`src/rtl/step_counter_n.sv`:
```
// Tick-gated up/down counter with load, live terminal limit, wrap/saturate mode,
// multi-unit step, registered wrap pulse and sticky overflow/underflow flags.
module step_counter_n #(
    parameter int WIDTH    = 8,
    parameter int STEP     = 1,
    parameter int INIT_W   = 2,
    parameter bit SATURATE = 1'b0
) (
    input  logic              clk,
    input  logic              reset,
    input  logic              slow_edge,
    input  logic              load,
    input  logic              inc,
    input  logic              up,
    input  logic [WIDTH-1:0]  load_val,
    input  logic [WIDTH-1:0]  limit,
    input  logic [INIT_W-1:0] init_val,
    input  logic              clr_flags,
    output logic [WIDTH-1:0]  count,
    output logic              at_limit,
    output logic              at_zero,
    output logic              wrap_pulse,
    output logic              ovf,
    output logic              unf
);

    // One extra bit so that count+STEP and count+limit+1 never truncate.
    localparam int XW = WIDTH + 1;
    typedef logic [XW-1:0] ext_t;
    localparam ext_t STEP_X = ext_t'(STEP);

    ext_t             lim_x;
    ext_t             base;
    ext_t             sum;
    ext_t             wrap_up;
    ext_t             pad_down;
    logic             do_step;
    logic             step_up;
    logic             set_ovf;
    logic             set_unf;
    logic [WIDTH-1:0] next_count;

    // NOTE: every always_comb output gets a default first, so no path leaves a latch.
    always_comb begin
        lim_x      = {1'b0, limit};
        base       = {1'b0, count};
        do_step    = 1'b0;
        step_up    = up;
        set_ovf    = 1'b0;
        set_unf    = 1'b0;
        next_count = count;

        if (slow_edge) begin
            if (load) begin
                base = (load_val > limit) ? lim_x : {1'b0, load_val};
                if (inc) begin
                    do_step = 1'b1;
                    step_up = 1'b1;
                end else begin
                    next_count = base[WIDTH-1:0];
                end
            end else if (!inc) begin
                do_step = 1'b1;
            end
        end

        sum      = base + STEP_X;
        wrap_up  = sum - lim_x - ext_t'(1);
        pad_down = base + lim_x + ext_t'(1);

        if (do_step) begin
            if (limit == '0) begin
                next_count = '0;
                set_ovf    = step_up;
                set_unf    = !step_up;
            end else if (step_up) begin
                if (base > lim_x) begin
                    // Limit was lowered below the count: jump to the range edge.
                    set_ovf    = 1'b1;
                    next_count = SATURATE ? limit : '0;
                end else if (sum <= lim_x) begin
                    next_count = sum[WIDTH-1:0];
                end else begin
                    set_ovf = 1'b1;
                    if (SATURATE)            next_count = limit;
                    else if (wrap_up > lim_x) next_count = '0;
                    else                      next_count = wrap_up[WIDTH-1:0];
                end
            end else begin
                if (base >= STEP_X) begin
                    next_count = base[WIDTH-1:0] - STEP_X[WIDTH-1:0];
                end else begin
                    set_unf = 1'b1;
                    if (SATURATE)              next_count = '0;
                    else if (pad_down < STEP_X) next_count = limit;
                    else                        next_count = pad_down[WIDTH-1:0] - STEP_X[WIDTH-1:0];
                end
            end
        end
    end

    // NOTE: sequential state uses non-blocking assignments only.
    always_ff @(posedge clk) begin
        if (!reset) begin
            count      <= WIDTH'(init_val);
            wrap_pulse <= 1'b0;
            ovf        <= 1'b0;
            unf        <= 1'b0;
        end else begin
            count      <= next_count;
            wrap_pulse <= set_ovf | set_unf;
            ovf        <= set_ovf | (ovf & ~clr_flags);
            unf        <= set_unf | (unf & ~clr_flags);
        end
    end

    assign at_limit = (count == limit);
    assign at_zero  = (count == '0);

endmodule

```
`config.mk`:
```
export PLATFORM = asap7
export DESIGN_NAME = step_counter_n
export DESIGN_NICKNAME = d
export VERILOG_FILES = /design/src/rtl/step_counter_n.sv
export SDC_FILE = /design/constraint.sdc
export NUM_CORES = 1
export LEC_CHECK = 0
export BUFFER_PORTS_ARGS = -buffer_cell BUFx2_ASAP7_75t_R
export CAP_MARGIN = 10
export CORE_ASPECT_RATIO = 2
export CORE_MARGIN = 1.2
export CORE_UTILIZATION = 45
export CORNER = BC
export CTS_CLUSTER_SIZE = 14
export DETAILED_ROUTE_END_ITERATION = 8
export PLACE_DENSITY = 0.78
export SETUP_SLACK_MARGIN = 50.0
export SYNTH_ARGS = -nofsm -noshare
export SYNTH_HDL_FRONTEND = slang
export SYNTH_SLANG_ARGS = --single-unit
```
`constraint.sdc`:
```
# times in ps, capacitances in fF
create_clock -name clk -period 880 [get_ports clk]
set_input_delay 132 -clock clk [delete_from_list [all_inputs] [get_ports clk]]
set_output_delay 132 -clock clk [all_outputs]
set_load 2 [all_outputs]
```
==> results of run 1 <==
## path summary, 6_finish.rpt
check                                        start                    end  slack (ps)
worst min-delay path                unf$_SDFF_PN0_         unf$_SDFF_PN0_          52
worst min register to register      unf$_SDFF_PN0_         unf$_SDFF_PN0_          52
worst max-delay path                      limit[6]  count[7]$_SDFFE_PN0P_         335
worst max register to register  count[0]$_DFFE_PP_  count[7]$_SDFFE_PN0P_         498
## logic make-up (layout without fill, tap and decap cells)
family          after synthesis  count (layout)
compound gates              134             134
xor+xnor                     33              33
fa+ha+maj                     8               8
buf+inv                      56              77
flops                        11              11
simple gates                124             124
## per-stage QoR
stage	instance area [um2]	std cells	hold WS, ps
finish	45.2	485	52.3
global route	45.2	485	55.1
CTS	45.2	485	52.2
detailed placement	44.9	481	51.5
global placement	44.9	481	51.7
floorplan	41.7	366	50.0
## area by class of cell
class / instances / share of cell area, %
clock buffers: 4 / 0.838
flip-flops and latches: 11 / 7.09
well taps: 98 / 6.32
repair buffers: 37 / 5.96
multi-input cells: 299 / 76.2
inverters: 36 / 3.58
## critical path, delay by kind of cell
family | cells | cell delay (ps)
and+or+nand+nor | 4 | 93
xor gates and xnor gates | 1 | 23
adders and majority gates | 5 | 140
AOI/OAI and AO/OA | 6 | 142
buffers and inverters | 2 | 37
## metal layers
metal	vias up	part of all wire (%)
M6	0	0
M2	1978	27
M5	0	4.8
M7	-	0
M3	259	61
M4	50	7.2
M1	1386	-
## state kept, by name, indices dropped and copies added (netlist names)
signal,cells
count,8
ovf,1
wrap_pulse,1
unf,1
## cells in the mapped netlist, types with 2 or more instances
master	instances	area, um2
AOI211x1	2	0.350
OR2x2	7	0.612
AND4x1	11	1.12
BUFx6f	6	0.875
OA33x2	2	0.292
OR3x2	3	0.306
XNOR2x2	19	3.05
AOI221x1	2	0.408
AOI22x1	3	0.437
XNOR2x1	2	0.350
INVx1	34	1.49
DFFHQNx1	11	3.21
AO21x1	36	3.15
OA31x2	3	0.656
AND5x1	4	0.467
AO221x1	7	1.02
BUFx3	2	0.175
BUFx2	7	0.510
OAI21x1	3	0.350
MAJx2	5	0.656
NOR2x1	9	0.787
XOR2x2	12	1.92
AO33x2	2	0.292
AO31x2	4	0.933
OA21x2	25	2.55
BUFx4f	2	0.233
OA211x2	20	2.33
FAx1	3	0.612
AOI21x1	13	1.52
OR3x1	8	0.700
AND3x1	17	1.49
AO32x1	7	0.816
OR4x1	6	0.612
NAND2x1	20	1.75
OR5x1	3	0.350
AND2x2	28	2.45
## power groups by stage
| stage | logic, mW | clock network, mW | registers [mW] |
|---|---|---|---|
| after floorplan | 0.0886 | 0 | 0.0228 |
| after global placement | 0.0978 | 0 | 0.0239 |
| after detailed placement | 0.0988 | 0 | 0.0239 |
| after CTS | 0.0989 | 0.0161 | 0.0234 |
| after global routing | 0.103 | 0.0167 | 0.0235 |
| final | 0.0996 | 0.0164 | 0.0235 |
==> impl_metrics.env, run 1 <==
export IMPL_status="finished clean"
export IMPL_cts_root_buf="BUFx4"
export IMPL_cts_tree="done"
export IMPL_area_delta_synth_final_pct=8.61
export IMPL_multiInputGateArea_um2=34.5
export IMPL_ys_async_sr_fraction_pct=0
export IMPL_cts_buffers=3
export IMPL_drc=0
export IMPL_fin_crit_ps=545
export IMPL_grt_max_degree=24
export IMPL_switchingPower_uw=59.3
export IMPL_cts_htree_levels=1
export IMPL_crit_type="in -> reg"
export IMPL_r2r_cells=14
export IMPL_whs_path_depth=2
export IMPL_grt_pass1_wl_um=1690
export IMPL_ys_seq_elements=11
export IMPL_p_clk_share_pct=11.8
export IMPL_dieArea_um2=147
export IMPL_die_width_um=9.20
export IMPL_relSlewSlack_pct=57.0
export IMPL_path_cells="BUFx2 -> XNOR2x1 -> OA211x2 -> AO32x1 -> NAND2x2 -> AND2x2 -> OA33x2 -> AOI22x1 -> MAJx2 -> MAJx2 -> MAJx2 -> MAJx2 -> FAx1 -> INVx1 -> OR4x1 -> AND3x1 -> OA221x2 -> OA21x2"
export IMPL_gr_usage_all_layers_pct=8.86
export IMPL_slowest_delay_ps=51
export IMPL_synth_area_um2=41.7
export IMPL_wl_m4_um=81
export IMPL_first_pass_iters=4
export IMPL_rsz0062_at_grt="false"
export IMPL_n_antenna_cell=0
export IMPL_synth_fp_nets=394
export IMPL_ctsResizeCount=0
export IMPL_layout_area_seq_um2=3.21
export IMPL_power_frac_seq_pct=16.8
export IMPL_grt_use_m4_pct=0.951
export IMPL_drive_above_1_share_pct=47.0
export IMPL_comb_power_share_pct=71.4
export IMPL_fin_util_pct=50.7
export IMPL_num_vias=3673
export IMPL_cpMostUsedCell="MAJx2"
export IMPL_worstSetupStartpointType="input port"
export IMPL_cts_path_max_buffers=2
export IMPL_place_hpwl_um=961
export IMPL_switching_share_pct=42.5
export IMPL_grt_busiest_layer="M3"
export IMPL_synth_xor_area_share_pct=12.8
export IMPL_max_cap_violations=0
export IMPL_port_buffers=37
export IMPL_synth_seq_area_share_pct=7.70
export IMPL_grt_pass1_vias=3420
export IMPL_fp_dieH_um=16.0
export IMPL_nets=416
export IMPL_hold_buffers=0
export IMPL_avgRoutedWirePerCell_um=2.32
export IMPL_fin_ws_ps=335
export IMPL_ir_drop_mv=0.428
export IMPL_ys_flop_type="DFFHQNx1"
export IMPL_setup_viol=0
export IMPL_num_rows=49
export IMPL_nFillCells=531
export IMPL_clk_latency_ps=36
export IMPL_final_cell_mix="BUFx2 (38), AO21x1 (36), INVx1 (34), AND2x2 (28), OA21x2 (25)"
export IMPL_dpl_worst_slack_ps=304
export IMPL_tightest_slew_ps=137
export IMPL_wl_m2_um=304
export IMPL_layout_commonest_cell="BUFx2"
export IMPL_cellInternalPower_uw=80.1
export IMPL_power_density_mw_per_mm2=3080
export IMPL_fin_skew_ps=1.58
export IMPL_netlist_instances=366
export IMPL_final_antenna_net_count=0
export IMPL_route_m3_wl_um=683
export IMPL_finalPower_uw=139
export IMPL_gp_congestion=0.573
export IMPL_grt_use_m2_pct=14.0
export IMPL_synth_comb_area_leader="compound AO/OA/AOI/OAI gates"
export IMPL_viasPerCell=7.57
export IMPL_synth_fa_ha_area_share_pct=3.05
export IMPL_core_um2=89.3
export IMPL_cts_setup_buffers=0
export IMPL_crit_fanout=18
export IMPL_hold_viol_final=0
export IMPL_synth_compound_area_share_pct=38.3
export IMPL_cp_slowest_cell="FAx1"
export IMPL_ys_warnings_count=1
export IMPL_initialDrtViolationCount=67
export IMPL_grt_remaining_overflow=0
export IMPL_initial_utilization_pct=46.6
export IMPL_fin_crit_sh_pct=61.9
export IMPL_cp_required_ps=913
export IMPL_fin_tns_setup_ps=0
export IMPL_io_pin_count=38
export IMPL_end_kind="flip-flop"
export IMPL_synthSimpleGateAreaFrac_pct=28.7
export IMPL_worstHoldPathType="reg -> reg"
export IMPL_cp_arrival_ps=578
export IMPL_p_leak_nw=28.9
export IMPL_ys_types=54
export IMPL_avgSynthCellArea_um2=0.114
export IMPL_use_m3_pct=23.8
export IMPL_clock_sinks=11
export IMPL_max_freq_ghz=1.83
export IMPL_clkSlewWorstSetupHoldPaths_ps=12
export IMPL_drt_wl_total_um=1120
export IMPL_drv_slew=0
Power figures use the tool's default switching activity.
==> run 2: changes to the inputs <==
ABC_AREA = 1   (was default)
clock period = 502 ps   (was 880 ps; I/O delays follow)
==> impl_metrics.env, run 2 <==
export IMPL_status="finished clean"
export IMPL_clock_sinks=11
export IMPL_rsz0062_at_grt="false"
export IMPL_yosys_top_cells_count="INVx1 (52), NAND2x1 (52), NOR2x1 (48)"
export IMPL_cts_tree="done"
export IMPL_fin_skew_ps=1.55
export IMPL_n_antenna_cell=0
export IMPL_tightest_slew_ps=88.4
export IMPL_switching_share_pct=50.0
export IMPL_cts_htree_levels=1
export IMPL_gr_usage_all_layers_pct=7.10
export IMPL_viasPerCell=6.19
export IMPL_layout_commonest_cell="INVx1"
export IMPL_fin_crit_sh_pct=86.6
export IMPL_ys_warnings_count=1
export IMPL_cellInternalPower_uw=133
export IMPL_num_rows=50
export IMPL_relSlewSlack_pct=72.4
export IMPL_path_cells="BUFx2 -> INVx5 -> AOI22x1 -> NAND2x1 -> OAI21x1 -> NOR2x1 -> NAND2x1 -> AOI21x1 -> OAI21x1 -> NAND2x1 -> AO21x1 -> NAND2x1 -> FAx1 -> INVx1 -> NOR3x1 -> NAND3x2 -> NOR2x1 -> NAND2x1 -> NOR2x1 -> OAI21x1 -> NAND2x1 -> AOI21x1"
export IMPL_synth_fp_nets=421
export IMPL_num_vias=3273
export IMPL_fin_crit_ps=435
export IMPL_place_hpwl_um=738
export IMPL_final_cell_mix="INVx1 (52), NAND2x1 (51), NOR2x1 (48), AOI21x1 (46), OAI21x1 (43)"
export IMPL_cts_path_max_buffers=2
export IMPL_clk_latency_ps=36
export IMPL_initial_utilization_pct=46.1
export IMPL_drive_above_1_share_pct=27.5
export IMPL_first_pass_iters=4
export IMPL_avgSynthCellArea_um2=0.107
export IMPL_p_leak_nw=28.1
export IMPL_switchingPower_uw=133
export IMPL_critPathTopFamily="simple AND/OR/NAND/NOR gates"
export IMPL_cp_arrival_ps=463
export IMPL_drt_wl_total_um=856
export IMPL_grt_max_degree=15
export IMPL_comb_power_share_pct=73.6
export IMPL_top_register="count"
export IMPL_cts_setup_buffers=0
export IMPL_worstSetupStartpointType="input port"
export IMPL_max_freq_ghz=2.30
export IMPL_drv_slew=0
export IMPL_grt_pass1_vias=3020
export IMPL_fin_ws_ps=67.5
export IMPL_post_route_cell_area_um2=47.3
export IMPL_grt_pass1_wl_um=1410
export IMPL_area_delta_synth_final_pct=12.8
export IMPL_ys_async_sr_fraction_pct=0
export IMPL_cp_slowest_cell="FAx1"
export IMPL_nets=458
export IMPL_synth_area_um2=42.0
export IMPL_cpMostUsedCell="NAND2x1"
export IMPL_whs_ps=48.2
export IMPL_final_antenna_net_count=0
export IMPL_setup_viol=0
export IMPL_avgRoutedWirePerCell_um=1.62
export IMPL_finalNonFillerCells=529
export IMPL_fp_dieH_um=16.1
export IMPL_power_frac_seq_pct=15.7
export IMPL_core_um2=91.1
export IMPL_initialDrtViolationCount=24
export IMPL_cp_required_ps=530
export IMPL_crit_buf_inv=3
export IMPL_ys_types=41
export IMPL_synthTopCellsByArea="AOI21x1 (13%), OAI21x1 (12%), NAND2x1 (11%)"
export IMPL_ys_flop_type="DFFHQNx1"
export IMPL_gp_congestion=0.585
export IMPL_port_buffers=37
export IMPL_crit_type="in -> reg"
export IMPL_synth_top_area_share_pct=12.8
export IMPL_synth_seq_area_share_pct=7.64
export IMPL_largest_reg_flops=8
export IMPL_dpl_instance_area_um2=46.8
export IMPL_power_density_mw_per_mm2=5620
export IMPL_fin_tns_setup_ps=0
export IMPL_cts_buffers=3
export IMPL_worstHoldPathType="reg -> reg"
export IMPL_max_cap_violations=0
export IMPL_synth_area_leader_cell="AOI21x1"
export IMPL_grt_remaining_overflow=0
export IMPL_dpl_worst_slack_ps=19.8
export IMPL_p_clk_share_pct=10.7
export IMPL_netlist_instances=393
export IMPL_drc=0
export IMPL_ir_drop_mv=1.33
export IMPL_end_kind="flip-flop"
export IMPL_ys_seq_elements=11
export IMPL_die_width_um=9.23
export IMPL_hold_viol_final=0
export IMPL_crit_fanout=6
export IMPL_cts_root_buf="BUFx4"
export IMPL_dp_cells=525
export IMPL_slowest_delay_ps=33
export IMPL_dieArea_um2=148
export IMPL_clkSlewWorstSetupHoldPaths_ps=12
export IMPL_io_pin_count=38
==> run 2: repair_timing <==
item / in CTS / in global routing
hold buffers: 0 / 0
endpoints found under the setup margin: 0 / 1
resized for setup: 0 / 1
==> run 2: final timing paths <==
path / to / cells past startpoint / startpoint / slack, ps
setup / recovery: count[7]$_SDFFE_PN0P_ / 22 / limit[6] / 67
hold / removal: unf$_SDFF_PN0_ / 3 / unf$_SDFF_PN0_ / 48
setup reg to reg: count[7]$_SDFFE_PN0P_ / 16 / count[1]$_DFFE_PP_ / 176
hold reg to reg: unf$_SDFF_PN0_ / 3 / unf$_SDFF_PN0_ / 48
==> run 2: through the flow <==
stage               utilization (%)  power [mW]
global route                   52.0       0.276
CTS                            51.8       0.265
finish                         52.0       0.266
floorplan                         -       0.213
global placement               51.4       0.236
detailed placement             51.4       0.236
==> run 2: worst reg2reg max path, stage delays in order (launching register included) <==
cell	delay (ps)
DFFHQNx1	49
INVx1	21
NOR2x1	18
OAI21x1	15
NAND2x1	16
AO21x1	21
NAND2x1	15
FAx1	34
INVx1	16
NOR3x1	25
NAND3x2	26
NOR2x1	16
NAND2x1	12
NOR2x1	9
OAI21x1	10
NAND2x1	8
AOI21x1	9
==> run 2: cell families after synthesis <==
| family | Yosys count | synth area share [%] |
|---|---|---|
| and+or+nand+nor | 149 | 36.4 |
| AOI/OAI and AO/OA | 126 | 33.5 |
| buffers and inverters | 80 | 11.7 |
| xor gates and xnor gates | 24 | 9.27 |
| DFF | 11 | 7.64 |
| adders and majority gates | 3 | 1.46 |
==> run 2: power groups by stage <==
stage | Combinational, mW | Sequential [mW] | Clock, mW
2_1_floorplan | 0.171 | 0.0418 | 0
3_3_place_gp | 0.193 | 0.0425 | 0
3_5_place_dp | 0.194 | 0.0426 | 0
4_1_cts | 0.194 | 0.0416 | 0.0286
5_1_grt | 0.204 | 0.0419 | 0.0300
6_report | 0.196 | 0.0417 | 0.0286
==> run 2: area by class of cell <==
class / instances / area, um2
clock buffer: 4 / 0.379
fill: 508 / 43.8
inverter: 66 / 3.31
multi-input combinational: 302 / 34.0
sequential: 11 / 3.21
tap: 100 / 2.92
timing repair buffer: 46 / 3.48
==> run 2: layer usage <==
| metal | vias up | global-route usage, % | routed length, um | part of all wire (%) |
|---|---|---|---|---|
| M1 | 1329 | - | - | - |
| M2 | 1778 | 17.1 | 349 | 41 |
| M3 | 150 | 14.8 | 429 | 50 |
| M4 | 16 | 1.06 | 62 | 7.2 |
| M5 | 0 | 1.10 | 14 | 1.6 |
| M6 | 0 | 0 | 0 | 0 |
| M7 | - | 0 | 0 | 0 |
==> run 3: changes to the inputs <==
CORE_UTILIZATION = 60   (was 45)
PLACE_DENSITY = 0.95   (was 0.78)
==> impl_metrics.env, run 3 (same netlist as run 2, synthesis figures left out) <==
export IMPL_status="finished clean"
export IMPL_cts_buffers=3
export IMPL_post_route_cell_area_um2=46.9
export IMPL_num_vias=3370
export IMPL_n_antenna_cell=0
export IMPL_num_rows=43
export IMPL_crit_buf_inv=3
export IMPL_path_cells="BUFx2 -> INVx5 -> NAND2x1 -> NAND2x1 -> NOR2x1 -> NAND2x1 -> NOR2x2 -> NOR2x1 -> NAND2x1 -> AOI21x1 -> OAI21x1 -> NAND2x2 -> AO21x1 -> NAND2x1 -> FAx1 -> INVx1 -> NOR3x1 -> NAND3x2 -> NOR2x1 -> NAND2x1 -> NOR2x1 -> OAI21x1 -> NAND2x1 -> AOI21x1"
export IMPL_initial_utilization_pct=62.0
export IMPL_grt_pass1_vias=3353
export IMPL_core_um2=67.7
export IMPL_gr_usage_all_layers_pct=9.94
export IMPL_max_freq_ghz=2.29
export IMPL_nets=457
export IMPL_top_layer_used="M5"
export IMPL_layout_commonest_cell="INVx1"
export IMPL_largest_reg_flops=8
export IMPL_tightest_slew_ps=88.7
export IMPL_power_density_mw_per_mm2=5750
export IMPL_setup_viol=0
export IMPL_critPathTopFamily="simple AND/OR/NAND/NOR gates"
export IMPL_avgRoutedWirePerCell_um=1.81
export IMPL_cts_tree="done"
export IMPL_grt_pass1_wl_um=1480
export IMPL_grt_max_degree=17
export IMPL_end_kind="flip-flop"
export IMPL_drive_above_1_share_pct=27.6
export IMPL_max_cap_violations=0
export IMPL_cp_required_ps=531
export IMPL_whs_ps=50.0
export IMPL_ir_drop_mv=3.69
export IMPL_clkSlewWorstSetupHoldPaths_ps=12
export IMPL_p_leak_nw=28.2
export IMPL_dieArea_um2=118
export IMPL_fin_crit_ps=437
export IMPL_route_m3_wl_um=604
export IMPL_hold_viol_final=0
export IMPL_cts_path_max_buffers=2
export IMPL_cp_slowest_cell="FAx1"
export IMPL_top_register="count"
export IMPL_dpl_worst_slack_ps=14.6
export IMPL_dpl_instance_area_um2=46.2
export IMPL_cp_arrival_ps=467
export IMPL_worstSetupStartpointType="input port"
export IMPL_first_pass_iters=3
export IMPL_place_hpwl_um=829
export IMPL_worstHoldPathType="reg -> reg"
export IMPL_drt_wl_total_um=929
export IMPL_viasPerCell=6.56
export IMPL_rsz0062_at_grt="false"
export IMPL_fp_dieH_um=14.2
export IMPL_cts_root_buf="BUFx4"
export IMPL_nFillCells=340
export IMPL_clk_latency_ps=37
export IMPL_final_antenna_net_count=0
export IMPL_slowest_delay_ps=41
export IMPL_switching_share_pct=50.9
export IMPL_die_width_um=8.31
export IMPL_cts_htree_levels=1
export IMPL_cellInternalPower_uw=133
export IMPL_power_frac_seq_pct=15.6
export IMPL_wl_m2_um=221
export IMPL_drv_slew=0
export IMPL_final_cell_mix="INVx1 (52), NAND2x1 (50), NOR2x1 (48), AOI21x1 (46), OAI21x1 (43)"
export IMPL_clock_sinks=11
export IMPL_fin_tns_setup_ps=0
export IMPL_finalPower_uw=270
export IMPL_relSlewSlack_pct=72.3
export IMPL_fin_crit_sh_pct=87.1
export IMPL_initialDrtViolationCount=52
export IMPL_fin_ws_ps=64.8
export IMPL_comb_power_share_pct=73.4
export IMPL_wl_m4_um=44
export IMPL_grt_remaining_overflow=0
export IMPL_switchingPower_uw=137
export IMPL_port_buffers=37
export IMPL_cpMostUsedCell="NAND2x1"
export IMPL_p_clk_share_pct=11.0
export IMPL_drc=0
export IMPL_area_delta_synth_final_pct=11.7
export IMPL_io_pin_count=38
export IMPL_crit_type="in -> reg"
export IMPL_fin_skew_ps=2.05
export IMPL_crit_fanout=6
export IMPL_gp_congestion=0.550
==> run 3: cell types whose count changed in the layout (fill, tap and decap cells not counted), sizes merged <==
cell	before	now
BUF	50	49
==> run 3: path summary, 6_finish.rpt <==
| path | start | end | cells past startpoint | slack [ps] |
|---|---|---|---|---|
| worst min register to register | unf$_SDFF_PN0_ | unf$_SDFF_PN0_ | 3 | 50 |
| worst max-delay path | limit[6] | count[7]$_SDFFE_PN0P_ | 24 | 65 |
| worst max register to register | count[1]$_DFFE_PP_ | count[7]$_SDFFE_PN0P_ | 16 | 173 |
| worst min-delay path | unf$_SDFF_PN0_ | unf$_SDFF_PN0_ | 3 | 50 |
==> run 3: metrics by stage <==
step	utilization, %	std cells
after floorplan	-	393
after global placement	68.2	508
after detailed placement	68.2	508
after CTS	68.7	512
after global routing	69.3	514
final	69.3	514
==> run 3: timing repair <==
item                       in CTS  in global routing
setup buffers                   0                  2
setup endpoints to repair       0                  2
hold buffers                    0                  0
resized for setup               0                  2
==> run 3: final cells by class <==
cell class	instances	area, um2	area share (%)
sequential	11	3.21	6.84
timing repair buffer	45	3.40	7.24
tap	86	2.51	5.35
clock buffer	4	0.379	0.808
inverter	66	3.31	7.06
multi-input combinational	302	34.1	72.7
==> run 3: tightest hold or removal path, stage by stage (launching register included) <==
cell	delay, ps
DFFHQNx1	35
INVx1	8
NAND2x1	10
AOI21x1	7
==> run 3: power by group through the flow <==
stage / Sequential [mW] / Clock, mW / Combinational, mW
floorplan: 0.0418 / 0 / 0.171
global placement: 0.0431 / 0 / 0.191
detailed placement: 0.0431 / 0 / 0.194
CTS: 0.0421 / 0.0294 / 0.194
global route: 0.0424 / 0.0303 / 0.205
finish: 0.0420 / 0.0296 / 0.198
==> run 3: metal layers <==
metal	GRT usage [%]	up-vias
M2	14.1	1824
M1	-	1326
M6	0	0
M5	4.57	0
M4	0.707	52
M7	0	-
M3	27.3	168
